<file path="config.mk">
export PLATFORM = ihp-sg13g2
export DESIGN_NAME = ram_stream_ctrl
export DESIGN_NICKNAME = d
export VERILOG_FILES = /design/src/rtl/ram_stream_ctrl.sv
export SDC_FILE = /design/constraint.sdc
export NUM_CORES = 1
export LEC_CHECK = 0
export BUFFER_PORTS_ARGS = -buffer_cell sg13g2_buf_2
export CAP_MARGIN = 5
export CORE_ASPECT_RATIO = 1.1
export CORE_MARGIN = 35
export CORE_UTILIZATION = 60
export DETAILED_ROUTE_END_ITERATION = 8
export PLACE_DENSITY_LB_ADDON = 0.08
export SYNTH_ARGS = -nofsm -noshare
export SYNTH_HDL_FRONTEND = slang
export SYNTH_SLANG_ARGS = --single-unit
</file>
<file path="constraint.sdc">
create_clock -name clk -period 2.6 [get_ports clk]
set_clock_uncertainty 0.05 [all_clocks]
set_input_delay 0.26 -clock clk [delete_from_list [all_inputs] [get_ports clk]]
set_output_delay 0.26 -clock clk [all_outputs]
set_load 0.005 [all_outputs]
</file>
<file path="src/rtl/ram_stream_ctrl.sv">
// Streaming byte FIFO in front of a single-port RAM: writes the input stream to
// sequential addresses, reads it back in order and buffers read returns for the output stream.
module ram_stream_ctrl #(
  parameter int ADDR_W   = 10,
  parameter int DATA_W   = 8,
  parameter int RD_LAT   = 1,
  parameter int OB_DEPTH = 4
) (
  input  logic              clk,
  input  logic              rst,
  input  logic [DATA_W-1:0] in_data,
  input  logic              in_valid,
  output logic              in_ready,
  output logic [DATA_W-1:0] out_data,
  output logic              out_valid,
  input  logic              out_ready,
  output logic [ADDR_W:0]   count,
  output logic              full,
  output logic              empty,
  output logic [DATA_W-1:0] ram_dataIn,
  output logic [ADDR_W-1:0] ram_Addr,
  output logic              ram_CS,
  output logic              ram_WRITE,
  output logic              ram_READ,
  input  logic [DATA_W-1:0] ram_dataOut
);

  localparam int DEPTH = 2 ** ADDR_W;
  localparam int OB_AW = $clog2(OB_DEPTH);
  localparam int OB_CW = $clog2(OB_DEPTH + 1);
  localparam int IF_CW = $clog2(RD_LAT + 2);
  localparam int CR_W  = ((OB_CW > IF_CW) ? OB_CW : IF_CW) + 1;

  localparam logic [ADDR_W:0]   CNT_FULL = (ADDR_W + 1)'(DEPTH);
  localparam logic [ADDR_W:0]   CNT_ONE  = (ADDR_W + 1)'(1);
  localparam logic [ADDR_W:0]   CNT_ZERO = (ADDR_W + 1)'(0);
  localparam logic [ADDR_W-1:0] PTR_ONE  = ADDR_W'(1);
  localparam logic [CR_W-1:0]   CR_MAX   = CR_W'(OB_DEPTH);
  localparam logic [OB_AW-1:0]  OB_LAST  = OB_AW'(OB_DEPTH - 1);
  localparam logic [OB_AW-1:0]  OB_PONE  = OB_AW'(1);
  localparam logic [OB_CW-1:0]  OCC_ONE  = OB_CW'(1);
  localparam logic [OB_CW-1:0]  OCC_ZERO = OB_CW'(0);
  localparam logic [IF_CW-1:0]  IF_ONE   = IF_CW'(1);

  logic [ADDR_W-1:0] wr_ptr_r;
  logic [ADDR_W-1:0] rd_ptr_r;
  logic [ADDR_W:0]   ram_cnt_r;
  logic [ADDR_W:0]   count_r;
  logic [IF_CW-1:0]  inflight_r;
  logic [RD_LAT:0]   rd_pipe_r;
  logic              prefer_wr_r;
  logic [DATA_W-1:0] ob_mem_r [OB_DEPTH];
  logic [OB_AW-1:0]  ob_wr_r;
  logic [OB_AW-1:0]  ob_rd_r;
  logic [OB_CW-1:0]  ob_occ_r;
  logic [DATA_W-1:0] ram_dataIn_r;
  logic [ADDR_W-1:0] ram_Addr_r;
  logic              ram_WRITE_r;
  logic              ram_READ_r;

  logic [CR_W-1:0] credit_s;
  logic            rd_req_s;
  logic            wr_req_s;
  logic            rd_gnt_s;
  logic            wr_gnt_s;
  logic            cap_s;
  logic            pop_s;

  assign credit_s = CR_W'(ob_occ_r) + CR_W'(inflight_r);
  assign cap_s    = rd_pipe_r[RD_LAT];
  assign pop_s    = (ob_occ_r != OCC_ZERO) && out_ready;

  // Arbitration of the single RAM port; ties alternate via the round-robin flag
  always_comb begin
    rd_req_s = (ram_cnt_r != CNT_ZERO) && (credit_s < CR_MAX);
    wr_req_s = in_valid && (ram_cnt_r != CNT_FULL);
    rd_gnt_s = 1'b0;
    wr_gnt_s = 1'b0;
    if (rd_req_s && wr_req_s) begin
      if (prefer_wr_r) begin
        wr_gnt_s = 1'b1;
      end else begin
        rd_gnt_s = 1'b1;
      end
    end else if (rd_req_s) begin
      rd_gnt_s = 1'b1;
    end else if (wr_req_s) begin
      wr_gnt_s = 1'b1;
    end else begin
      rd_gnt_s = 1'b0;
      wr_gnt_s = 1'b0;
    end
  end

  // Pointers, occupancy counters, read-return pipeline and round-robin flag
  always_ff @(posedge clk) begin
    if (rst) begin
      wr_ptr_r    <= {ADDR_W{1'b0}};
      rd_ptr_r    <= {ADDR_W{1'b0}};
      ram_cnt_r   <= CNT_ZERO;
      count_r     <= CNT_ZERO;
      inflight_r  <= {IF_CW{1'b0}};
      rd_pipe_r   <= {(RD_LAT + 1){1'b0}};
      prefer_wr_r <= 1'b1;
      ob_wr_r     <= {OB_AW{1'b0}};
      ob_rd_r     <= {OB_AW{1'b0}};
      ob_occ_r    <= OCC_ZERO;
    end else begin
      // The pipeline only tracks outstanding reads, so a reset drops late returns
      rd_pipe_r <= {rd_pipe_r[RD_LAT-1:0], rd_gnt_s};
      if (wr_gnt_s) begin
        wr_ptr_r    <= wr_ptr_r + PTR_ONE;
        prefer_wr_r <= 1'b0;
      end else if (rd_gnt_s) begin
        rd_ptr_r    <= rd_ptr_r + PTR_ONE;
        prefer_wr_r <= 1'b1;
      end else begin
        prefer_wr_r <= prefer_wr_r;
      end
      case ({wr_gnt_s, rd_gnt_s})
        2'b10:   ram_cnt_r <= ram_cnt_r + CNT_ONE;
        2'b01:   ram_cnt_r <= ram_cnt_r - CNT_ONE;
        default: ram_cnt_r <= ram_cnt_r;
      endcase
      case ({wr_gnt_s, pop_s})
        2'b10:   count_r <= count_r + CNT_ONE;
        2'b01:   count_r <= count_r - CNT_ONE;
        default: count_r <= count_r;
      endcase
      case ({rd_gnt_s, cap_s})
        2'b10:   inflight_r <= inflight_r + IF_ONE;
        2'b01:   inflight_r <= inflight_r - IF_ONE;
        default: inflight_r <= inflight_r;
      endcase
      case ({cap_s, pop_s})
        2'b10:   ob_occ_r <= ob_occ_r + OCC_ONE;
        2'b01:   ob_occ_r <= ob_occ_r - OCC_ONE;
        default: ob_occ_r <= ob_occ_r;
      endcase
      if (cap_s) begin
        ob_wr_r <= (ob_wr_r == OB_LAST) ? {OB_AW{1'b0}} : ob_wr_r + OB_PONE;
      end
      if (pop_s) begin
        ob_rd_r <= (ob_rd_r == OB_LAST) ? {OB_AW{1'b0}} : ob_rd_r + OB_PONE;
      end
    end
  end

  // Output buffer storage; contents are only meaningful under ob_occ_r
  always_ff @(posedge clk) begin
    if (cap_s && !rst) begin
      ob_mem_r[ob_wr_r] <= ram_dataOut;
    end
  end

  // Registered RAM port; address and data hold their last values when idle
  always_ff @(posedge clk) begin
    if (rst) begin
      ram_dataIn_r <= {DATA_W{1'b0}};
      ram_Addr_r   <= {ADDR_W{1'b0}};
      ram_WRITE_r  <= 1'b0;
      ram_READ_r   <= 1'b0;
    end else begin
      ram_WRITE_r <= wr_gnt_s;
      ram_READ_r  <= rd_gnt_s;
      if (wr_gnt_s) begin
        ram_Addr_r   <= wr_ptr_r;
        ram_dataIn_r <= in_data;
      end else if (rd_gnt_s) begin
        ram_Addr_r <= rd_ptr_r;
      end
    end
  end

  assign in_ready   = !rst && (ram_cnt_r != CNT_FULL) && !rd_gnt_s;
  assign out_valid  = (ob_occ_r != OCC_ZERO);
  assign out_data   = ob_mem_r[ob_rd_r];
  assign count      = count_r;
  assign full       = (ram_cnt_r == CNT_FULL);
  assign empty      = (count_r == CNT_ZERO);
  assign ram_dataIn = ram_dataIn_r;
  assign ram_Addr   = ram_Addr_r;
  assign ram_WRITE  = ram_WRITE_r;
  assign ram_READ   = ram_READ_r;
  assign ram_CS     = ram_WRITE_r | ram_READ_r;

endmodule

</file>
**Word-level counts from Yosys, hierarchy flattened**

Memories as Yosys holds them, arrays and structs flattened. A register that Yosys moved wholly into a read port is not among the register bits.
Cells that the tools add are included.
W data, S select, Z words.

- Register bits after elaboration: 74
- Memory bits (writable): 32
- Input port bits: 20
- Logic and storage cells: 82
- Memories kept: 1

- $add $sub $neg: 13
- Magnitude comparators: 1
- Eq/ne operators: 12
- Mux-type cells: 21
- Bitwise logic cells: 2
- Reductions and logical operators: 18

Memory list:

| name | words | width | read ports | clocked after Yosys merged registers in | wr ports | line | RTL |
|---|---|---|---|---|---|---|---|
| ob_mem_r | 4 | 8 | 1 | 1 | 1 | 52 | `logic [DATA_W-1:0] ob_mem_r [OB_DEPTH];` |

Operators with widths:

| cell | number |
|---|---|
| $pmux W11 S2 | 2 |
| $add A11 B1 Y11 const B | 2 |
| $sub A11 B1 Y11 const B | 2 |
| $add A10 B1 Y10 const B | 2 |
| $mux W10 | 2 |
| $eq A2 B2 Y1 const B | 6 |
| $eq A11 B11 Y1 const B | 1 |
| $logic_not A11 Y1 | 1 |
| $mux W1 | 11 |
| $ne A11 B11 Y1 const B | 1 |
| $reduce_bool A11 Y1 | 1 |
| $reduce_bool A2 Y1 | 5 |
| $eq A2 B1 Y1 const B | 4 |
| $mux W2 | 4 |
| $logic_and A1 B1 Y1 | 7 |
| $add A2 B1 Y2 const B | 3 |
| $pmux W3 S2 | 1 |
| $add A3 B2 Y4 | 1 |
| $lt A4 B3 Y1 const B | 1 |
| $pmux W2 S2 | 1 |
| $add A3 B1 Y3 const B | 1 |
| $reduce_bool A3 Y1 | 1 |
| $sub A3 B1 Y3 const B | 1 |
| $logic_not A1 Y1 | 2 |
| 4 further kinds | 4 |

**Logic depth before layout (Yosys ltp)**

Gate-level depths: netlist of the first run.

- Word-level depth: 7
- Mapped depth: 10
- Mapped depth without buffers: 6

**Worst setup path after synthesis of the first run**

OpenSTA, ideal clock, no wires.

- Path type: register to register
- Start point: register ram_cnt_r[6]
- End point: register ram_cnt_r[6]
- Setup time: 122 ps
- Arrival time: 1429 ps
- Path slack: 999 ps
- Cell stages (with the launch flop): 11
- Path buffers: 4
- Period minus slack after synthesis: 1601 ps
- Path through: dfrbpq_1 > buf_8 > or4_1 > buf_2 > or4_1 > a221oi_1 > buf_2 > buf_8 > nand3_1 > a21oi_1 > mux2_1

- Cells in the longest elaborated chain, start to end: 7

RTL lines:

| item | line | RTL |
|---|---|---|
| start, declared | 47 | `logic [ADDR_W:0] ram_cnt_r;` |
| start signal, assigned | 121 | `2'b10: ram_cnt_r <= ram_cnt_r + CNT_ONE;` |
| start signal, assigned | 122 | `2'b01: ram_cnt_r <= ram_cnt_r - CNT_ONE;` |
| start signal, assigned | 123 | `default: ram_cnt_r <= ram_cnt_r;` |
| $ne A11 B11 Y1 | 76 | `wr_req_s = in_valid && (ram_cnt_r != CNT_FULL);` |
| $logic_and A1 B1 Y1 | 76 |  |
| $mux W1 | 87 | `end else if (wr_req_s) begin` |
| $mux W1 | 85 | `end else if (rd_req_s) begin` |
| $mux W1 | 79 | `if (rd_req_s && wr_req_s) begin` |
| $eq A2 B1 Y1 or $eq A2 B2 Y1 (tied branches) | 120 | `case ({wr_gnt_s, rd_gnt_s})` |
| $pmux W11 S2 or $reduce_bool A2 Y1 (tied branches) | n/a |  |

Parallel ways exist; a longest one is shown, timed or not.
A chain may end at the register's enable or synchronous reset.

**Worst setup path in the final report of the first run**

- Start point: register ram_cnt_r[6]
- End point: register ram_cnt_r[4]

The elaborated chain is that of the path after synthesis.

==> metrics.txt, run 1 <==
Clock Sinks=approximately 110; Vias/cell=5.55; Clock Tree Buf Depth=2; Metal3 Wirelength=about 7.0 mm; total grt overflow=0; synth-to-layout area growth=15.0%; Hold Buf Count CTS=0; htree depth=4; number of fillers in the final layout=750; final non-filler cell area=11700 sq um; CP max stage delay=approximately 0.37 ns; first-pass GRT wire length=roughly 27 mm; # IOs=64; footprint of the multi-input gates=approximately 4400 sq um; DR vias=between 4000 and 5000; drt first-iter violations=232; slowest cell on the critical path=a221oi_1; setup_tns=0 ns; WP buf/inv=2; CP top delay family=simple AND/OR/NAND/NOR gates; Leakage Power=353 nW; Die Area=40100 sq um; violated checks=fanout limit; Crit Path Category=flip-flop to flip-flop; Initial Util=between 60% and 70%; WP data required=2.77 ns; drt drc=0; most frequent cells in the layout=dfrbpq_1 (107), tiehi (107), buf_2 (64), nor2_1 (59), mux2_1 (52); chip height=between 200 and 250 um; Cell Area, Placed=11300 sq um; Clk pwr share=16.3%; cells along the critical path=or4_1 > or4_1 > a221oi_1 > buf_1 > buf_1 > nand3b_1 > a21oi_1 > mux2_1; CTS Buf Count=17; Reg area=5240 sq um; Seq/Total Area, Yosys=between 50% and 60%; gate count of the mapped netlist=~550; VDD IR max=6080 uV; RSZ-0062 raised after global routing=no; max-fanout violation count=1; Metal2 wire length=roughly 10 mm; Worst-path clk slew=roughly 0.040 ns; post-CTS setup buffer count=0; Metal4 Wirelength=202 um; Synth area leader=dfrbpq_1; Well Taps=0; ANT nets after route=0; Combinational Power Share=between 20 and 30%; Synth Flop Type=dfrbpq_1; startpoint types=flip-flop; status=complete, but fails checks; switching power of the nets=between 1 and 1.5 mW; Flop pwr share=between 50% and 60%; CTS resizes=0; final count of hold timing violations=0; Port Buffers=63; initial antenna violation count=0; main area contributors after synthesis=dfrbpq_1 (52%), mux2_1 (9.3%), nor2_1 (4.2%); top cell type's share of synthesized area=51.5%; routability cong.=between 0.5 and 0.6; Post-Synthesis Cell Area=10200 sq um; Final period util=between 70% and 80%; WP data arrival=~2.2 ns; Int Power=between 3 and 4 mW; post-synthesis xor/xnor area fraction=4.28%; total iterations of the first detailed-routing run=4; All-Layer GR Usage=5.93%; worst min path class=primary input to flip-flop; proportion of synthesized area in mux cells=between 10 and 15%; largest net degree at the start of global routing=17; row cnt=35; Simple-Gate Fraction of Synth Area=a little under a fifth; Slew Limit Fails=0; final WL=17.5 mm; switch share=24.5%; Routed WL per cell=between 20 and 25 um; CTS tree=built; cell area power density=around 450 nW/um^2; # setup viols final=0; worst skew pair latency=0.34 ns; Slew headroom=78.4%; Yosys cell types=38; Yosys warnings=1; Max Fclk=approximately 480 MHz; die width=194 um; share of layout cells above drive strength 1=roughly 13%; Final nets=about 740; crit end category=flip-flop; Syn Area/Cell=~19 sq um; minimum hold slack=0.0230 ns; Core Region=about 16000 sq um; Worst Path Max Fanout=8; Ant. Diodes=0; Worst Max-Slew Pin Slew=between 0.5 and 0.6 ns; Root Buffer=buf_4; post-synthesis compound-gate area fraction=8.04%; HPWL Detailed=13.7 mm; largest family of logic cells by synthesized area=simple AND/OR/NAND/NOR gates; register bit total from synthesis=around 110; max cap viols=0; vias in the first global route=roughly 4200; final worst path period need=a little over 2 ns
==> power groups by stage <==
stage                     clock network, mW  registers, mW  logic, mW
final                                 0.858           2.97       1.43
after global routing                  0.940           3.01       1.59
after CTS                             0.882           2.97       1.45
after detailed placement                  0           3.00       1.44
after global placement                    0           2.98       1.41
after floorplan                           0           2.88       1.23
==> layout make-up <==
| class | instances | share of cell area [%] |
|---|---|---|
| inverter | 19 | 0.899 |
| clock inverter | 5 | 0.233 |
| sequential | 107 | 44.8 |
| multi-input combinational | 372 | 37.2 |
| tie | 107 | 6.64 |
| timing repair buffer | 95 | 6.89 |
| clock buffer | 17 | 3.35 |
==> state kept, by name (all words and copies together) (netlist names), 3 cells and up, named ones only <==
register	count
ob_mem_r	32
count	11
ram_cnt_r	11
ram_Addr	10
rd_ptr_r	10
wr_ptr_r	10
ram_dataIn	8
ob_occ_r	3
==> worst register-to-register path, delay by kind of cell (launching register included) <==
kind                   cells  stage delay (ns)
AO/OA/AOI/OAI              2             0.46
AND/OR/NAND/NOR            3             0.61
buffers and inverters      2             0.43
flip-flops                 1             0.24
multiplexers               1             0.17
==> worst paths after layout <==
| check | startpoint | depth (start not counted) | endpoint | slack [ns] |
|---|---|---|---|---|
| setup / recovery | ram_cnt_r[6] | 8 | ram_cnt_r[4] | 0.53 |
| hold reg to reg | rd_pipe_r[0] | 1 | rd_pipe_r[1] | 0.24 |
| setup reg to reg | ram_cnt_r[6] | 8 | ram_cnt_r[4] | 0.53 |
| hold / removal | rst | 2 | ram_cnt_r[10] | 0.02 |
==> metal layers <==
metal   part of all wire (%)  track usage (%)  vias to the layer above
Metal5                     0                0                        -
Metal4                   1.2           0.0436                        0
Metal3                    40             8.61                       55
Metal2                    59             15.8                     1737
Metal1                     -                -                     2212
==> cell families (layout without fill, tap and decap cells) <==
kind of cell	Yosys count	count (layout)
buf+inv	65	136
compound gates	82	82
simple gates	200	200
mux	60	60
xor+xnor	30	30
other cells	1	107
flops	107	107
==> synthesized netlist by cell type (2+ instances only) <==
cell,count
a22oi_1,10
nor2b_1,15
xor2_1,18
inv_1,18
nor2_1,59
a21o_1,8
o21ai_1,24
nand4_1,10
buf_8,6
or3_1,12
nor4_1,3
a21oi_2,4
or2_1,4
buf_2,8
dfrbpq_1,107
nor4_2,2
nand2_1,32
mux2_1,52
and3_1,3
nand3b_1,13
buf_1,29
nand3_1,15
a21oi_1,35
xnor2_1,12
and2_1,7
mux4_1,8
or4_1,4
and4_1,2
nor3_1,10
buf_4,3
nand2b_1,5
==> metrics by stage <==
step | utilization [%] | total power [mW] | setup WS, ns | std cells
floorplan | - | 4.11 | 0.999 | 651
global placement | 68.8 | 4.39 | 0.649 | 700
detailed placement | 68.8 | 4.44 | 0.585 | 700
CTS | 71.4 | 5.31 | 0.568 | 722
global route | 71.4 | 5.54 | 0.369 | 722
finish | 71.4 | 5.26 | 0.532 | 722
No activity file was read; power rests on OpenSTA's default activity.
==> run 2, diff against run 1 <==
CORE_UTILIZATION = 59   (was 60)
clock period = 1.95 ns   (was 2.6 ns; I/O delays follow)
==> run 2 against run 1 <==
The flow still finishes with violations (fanout limit). Register-to-register slack lost 0.42 ns. Fmax grew 13%. Wire length grew 2.3%. Sequential share of layout area shrank 1.5 points. Clock-buffer cell count is the same. First-iteration DRC count grew 7.8%. Non-clock buffer count grew 31. Sequential power grew 33%. Via count grew 6.3%. Worst hold slack gained 0.063 ns. Sequential cell count is the same. Critical endpoint is now count[2].
==> metrics.txt, run 2 (synthesis gave the netlist of run 1 again) <==
Leakage Power=343 nW (-2.7%); WP data arrival=2.01 ns (-0.23 ns); CTS Buf Count=17 (unchanged); total power=7.17 mW (+36%); r2r setup slk=0.11 ns (-0.42 ns); routability cong.=0.519 (-0.84%); Initial Util=61.6% (-0.48 points); Crit Path Category=flip-flop to flip-flop; HPWL Detailed=13.7 mm (-0.35%); final WL=17.9 mm (+2.3%); slowest cell on the critical path=nor4_2; violated checks=fanout limit; Core Region=16500 sq um (+0.78%); row cnt=35 (unchanged); CP top delay family=simple AND/OR/NAND/NOR gates; WP buf/inv=1 (-1); crit end category=flip-flop; final count of hold timing violations=0 (unchanged); synth-to-layout area growth=19.0%; largest net degree at the start of global routing=17 (unchanged); worst skew pair latency=0.34 ns (about the same); reg2reg start=ram_cnt_r[5]; Routed WL per cell=23.8 um (-1.9%); total grt overflow=0 (unchanged); total iterations of the first detailed-routing run=4 (unchanged); max cap viols=0 (unchanged); minimum hold slack=0.0862 ns (+0.0631 ns); RR Endpoint=count[2]; htree depth=4 (unchanged); Worst-path clk slew=0.04 ns (about the same); Reg with most FFs=ob_mem_r; R2R cell count=7 (-1); RSZ-0062 raised after global routing=no; WP data required=2.12 ns (-0.65 ns); fin cells=753 (+4.3%); first-pass GRT wire length=28.0 mm (+1.9%); CTS resizes=0 (unchanged); drt drc=0 (unchanged); cell area power density=592 nW/um^2 (+32%); drt first-iter violations=250 (+7.8%); share of layout cells above drive strength 1=13.1% (+0.41 points); Worst Path Max Fanout=8 (unchanged); most frequent cells in the layout=dfrbpq_1 (107), tiehi (107), buf_2 (70), nor2_1 (59), mux2_1 (52); ANT nets after route=0 (unchanged); # setup viols final=0 (unchanged); Final nets=770 (+4.2%); placed cells=710 (+1.4%); cells along the critical path=or4_1 > nor4_2 > or3_2 > buf_1 > a21oi_1 > a22oi_1 > mux2_1; Max Fclk=544 MHz (+13%); CTS tree=built; Critical Path Sink=count[2]; max-fanout violation count=1 (unchanged); final worst path period need=1.84 ns (-0.231 ns); Root Buffer=buf_4; DR vias=4258 (+6.3%); status=complete, but fails checks; Slew headroom=83.5% (+5.2 points); CP max stage delay=0.29 ns (-0.08 ns); Clock Sinks=107 (unchanged); setup_tns=0 ns (unchanged); Worst Max-Slew Pin Slew=0.413 ns (-0.129 ns); Vias/cell=5.65 (+2.0%); Critical path origin=ram_cnt_r[5]; Slew Limit Fails=0 (unchanged); startpoint types=flip-flop; chip height=208 um (+0.56%); die width=195 um (+0.54%); Well Taps=0 (unchanged); HP Start=out_ready; initial antenna violation count=0 (unchanged); Port Buffers=63 (unchanged); Clock Tree Buf Depth=2 (unchanged); Final period util=94.2% (+15 points); worst min path class=primary input to flip-flop; vias in the first global route=4208 (+0.21%); # IOs=64 (unchanged); Ant. Diodes=0 (unchanged); number of flip-flops in the largest register=32 (unchanged); Die Area=40500 sq um (+1.1%); stages on the worst setup path=7 (-1); VDD IR max=7570 uV (+25%); All-Layer GR Usage=5.87% (-0.053 points)
==> run 2: cell type report <==
type | count | area, sq um
clock buffers | 17 | 392
multi-input cells | 372 | 4350
clock inverters | 5 | 27.2
flip-flops and latches | 107 | 5240
fillers | 739 | 4410
repair buffers | 126 | 1210
tie cells | 107 | 777
inverters | 19 | 105
==> run 2: per-stage QoR <==
step | setup WS (ns) | cell area, sq um | util, %
final | 0.113 | 12100 | 73.3
after global routing | 0.0259 | 12100 | 73.3
after CTS | 0.0552 | 11900 | 72.3
after detailed placement | 0.0920 | 11400 | 68.9
after global placement | 0.174 | 11400 | 68.9
after floorplan | 0.349 | 10900 | -
==> run 2: repair_timing <==
action                                  4_1_cts  5_1_grt
setup buffers                                 0        4
endpoints found under the setup margin        0       22
endpoints found under the hold margin        10       23
hold buffers                                  9        8
==> run 2: worst min-delay path, stage by stage <==
cell	delay (ns)
buf_2	0.07
a21oi_1	0.06
o21ai_1	0.08
nor2_1	0.03
==> run 2: how the worst min path moves through the flow <==
| stage | to | slack, ns | cells past startpoint |
|---|---|---|---|
| finish | ob_occ_r[2] | 0.09 | 4 |
| global route | ob_occ_r[2] | 0.08 | 4 |
| detailed placement | rd_pipe_r[1] | 0.24 | 1 |
| global placement | rd_pipe_r[1] | 0.23 | 1 |
| CTS | ob_mem_r[3][5] | 0.005 | 2 |
| floorplan | rd_pipe_r[1] | 0.22 | 1 |
==> run 2: per-layer routing <==
layer / vias up / global-route usage (%) / routed length (um)
Metal1: 2275 / - / -
Metal2: 1912 / 15.4 / 10000
Metal3: 71 / 8.85 / 7570
Metal4: 0 / 0 / 326
Metal5: - / 0 / 0
==> run 2: report_power, final <==
group | internal, mW | switching, mW | total (mW)
registers | 3.65 | 0.298 | 3.95
clock network | 0.627 | 0.528 | 1.16
logic | 1.12 | 0.943 | 2.06
total | 5.40 | 1.77 | 7.17
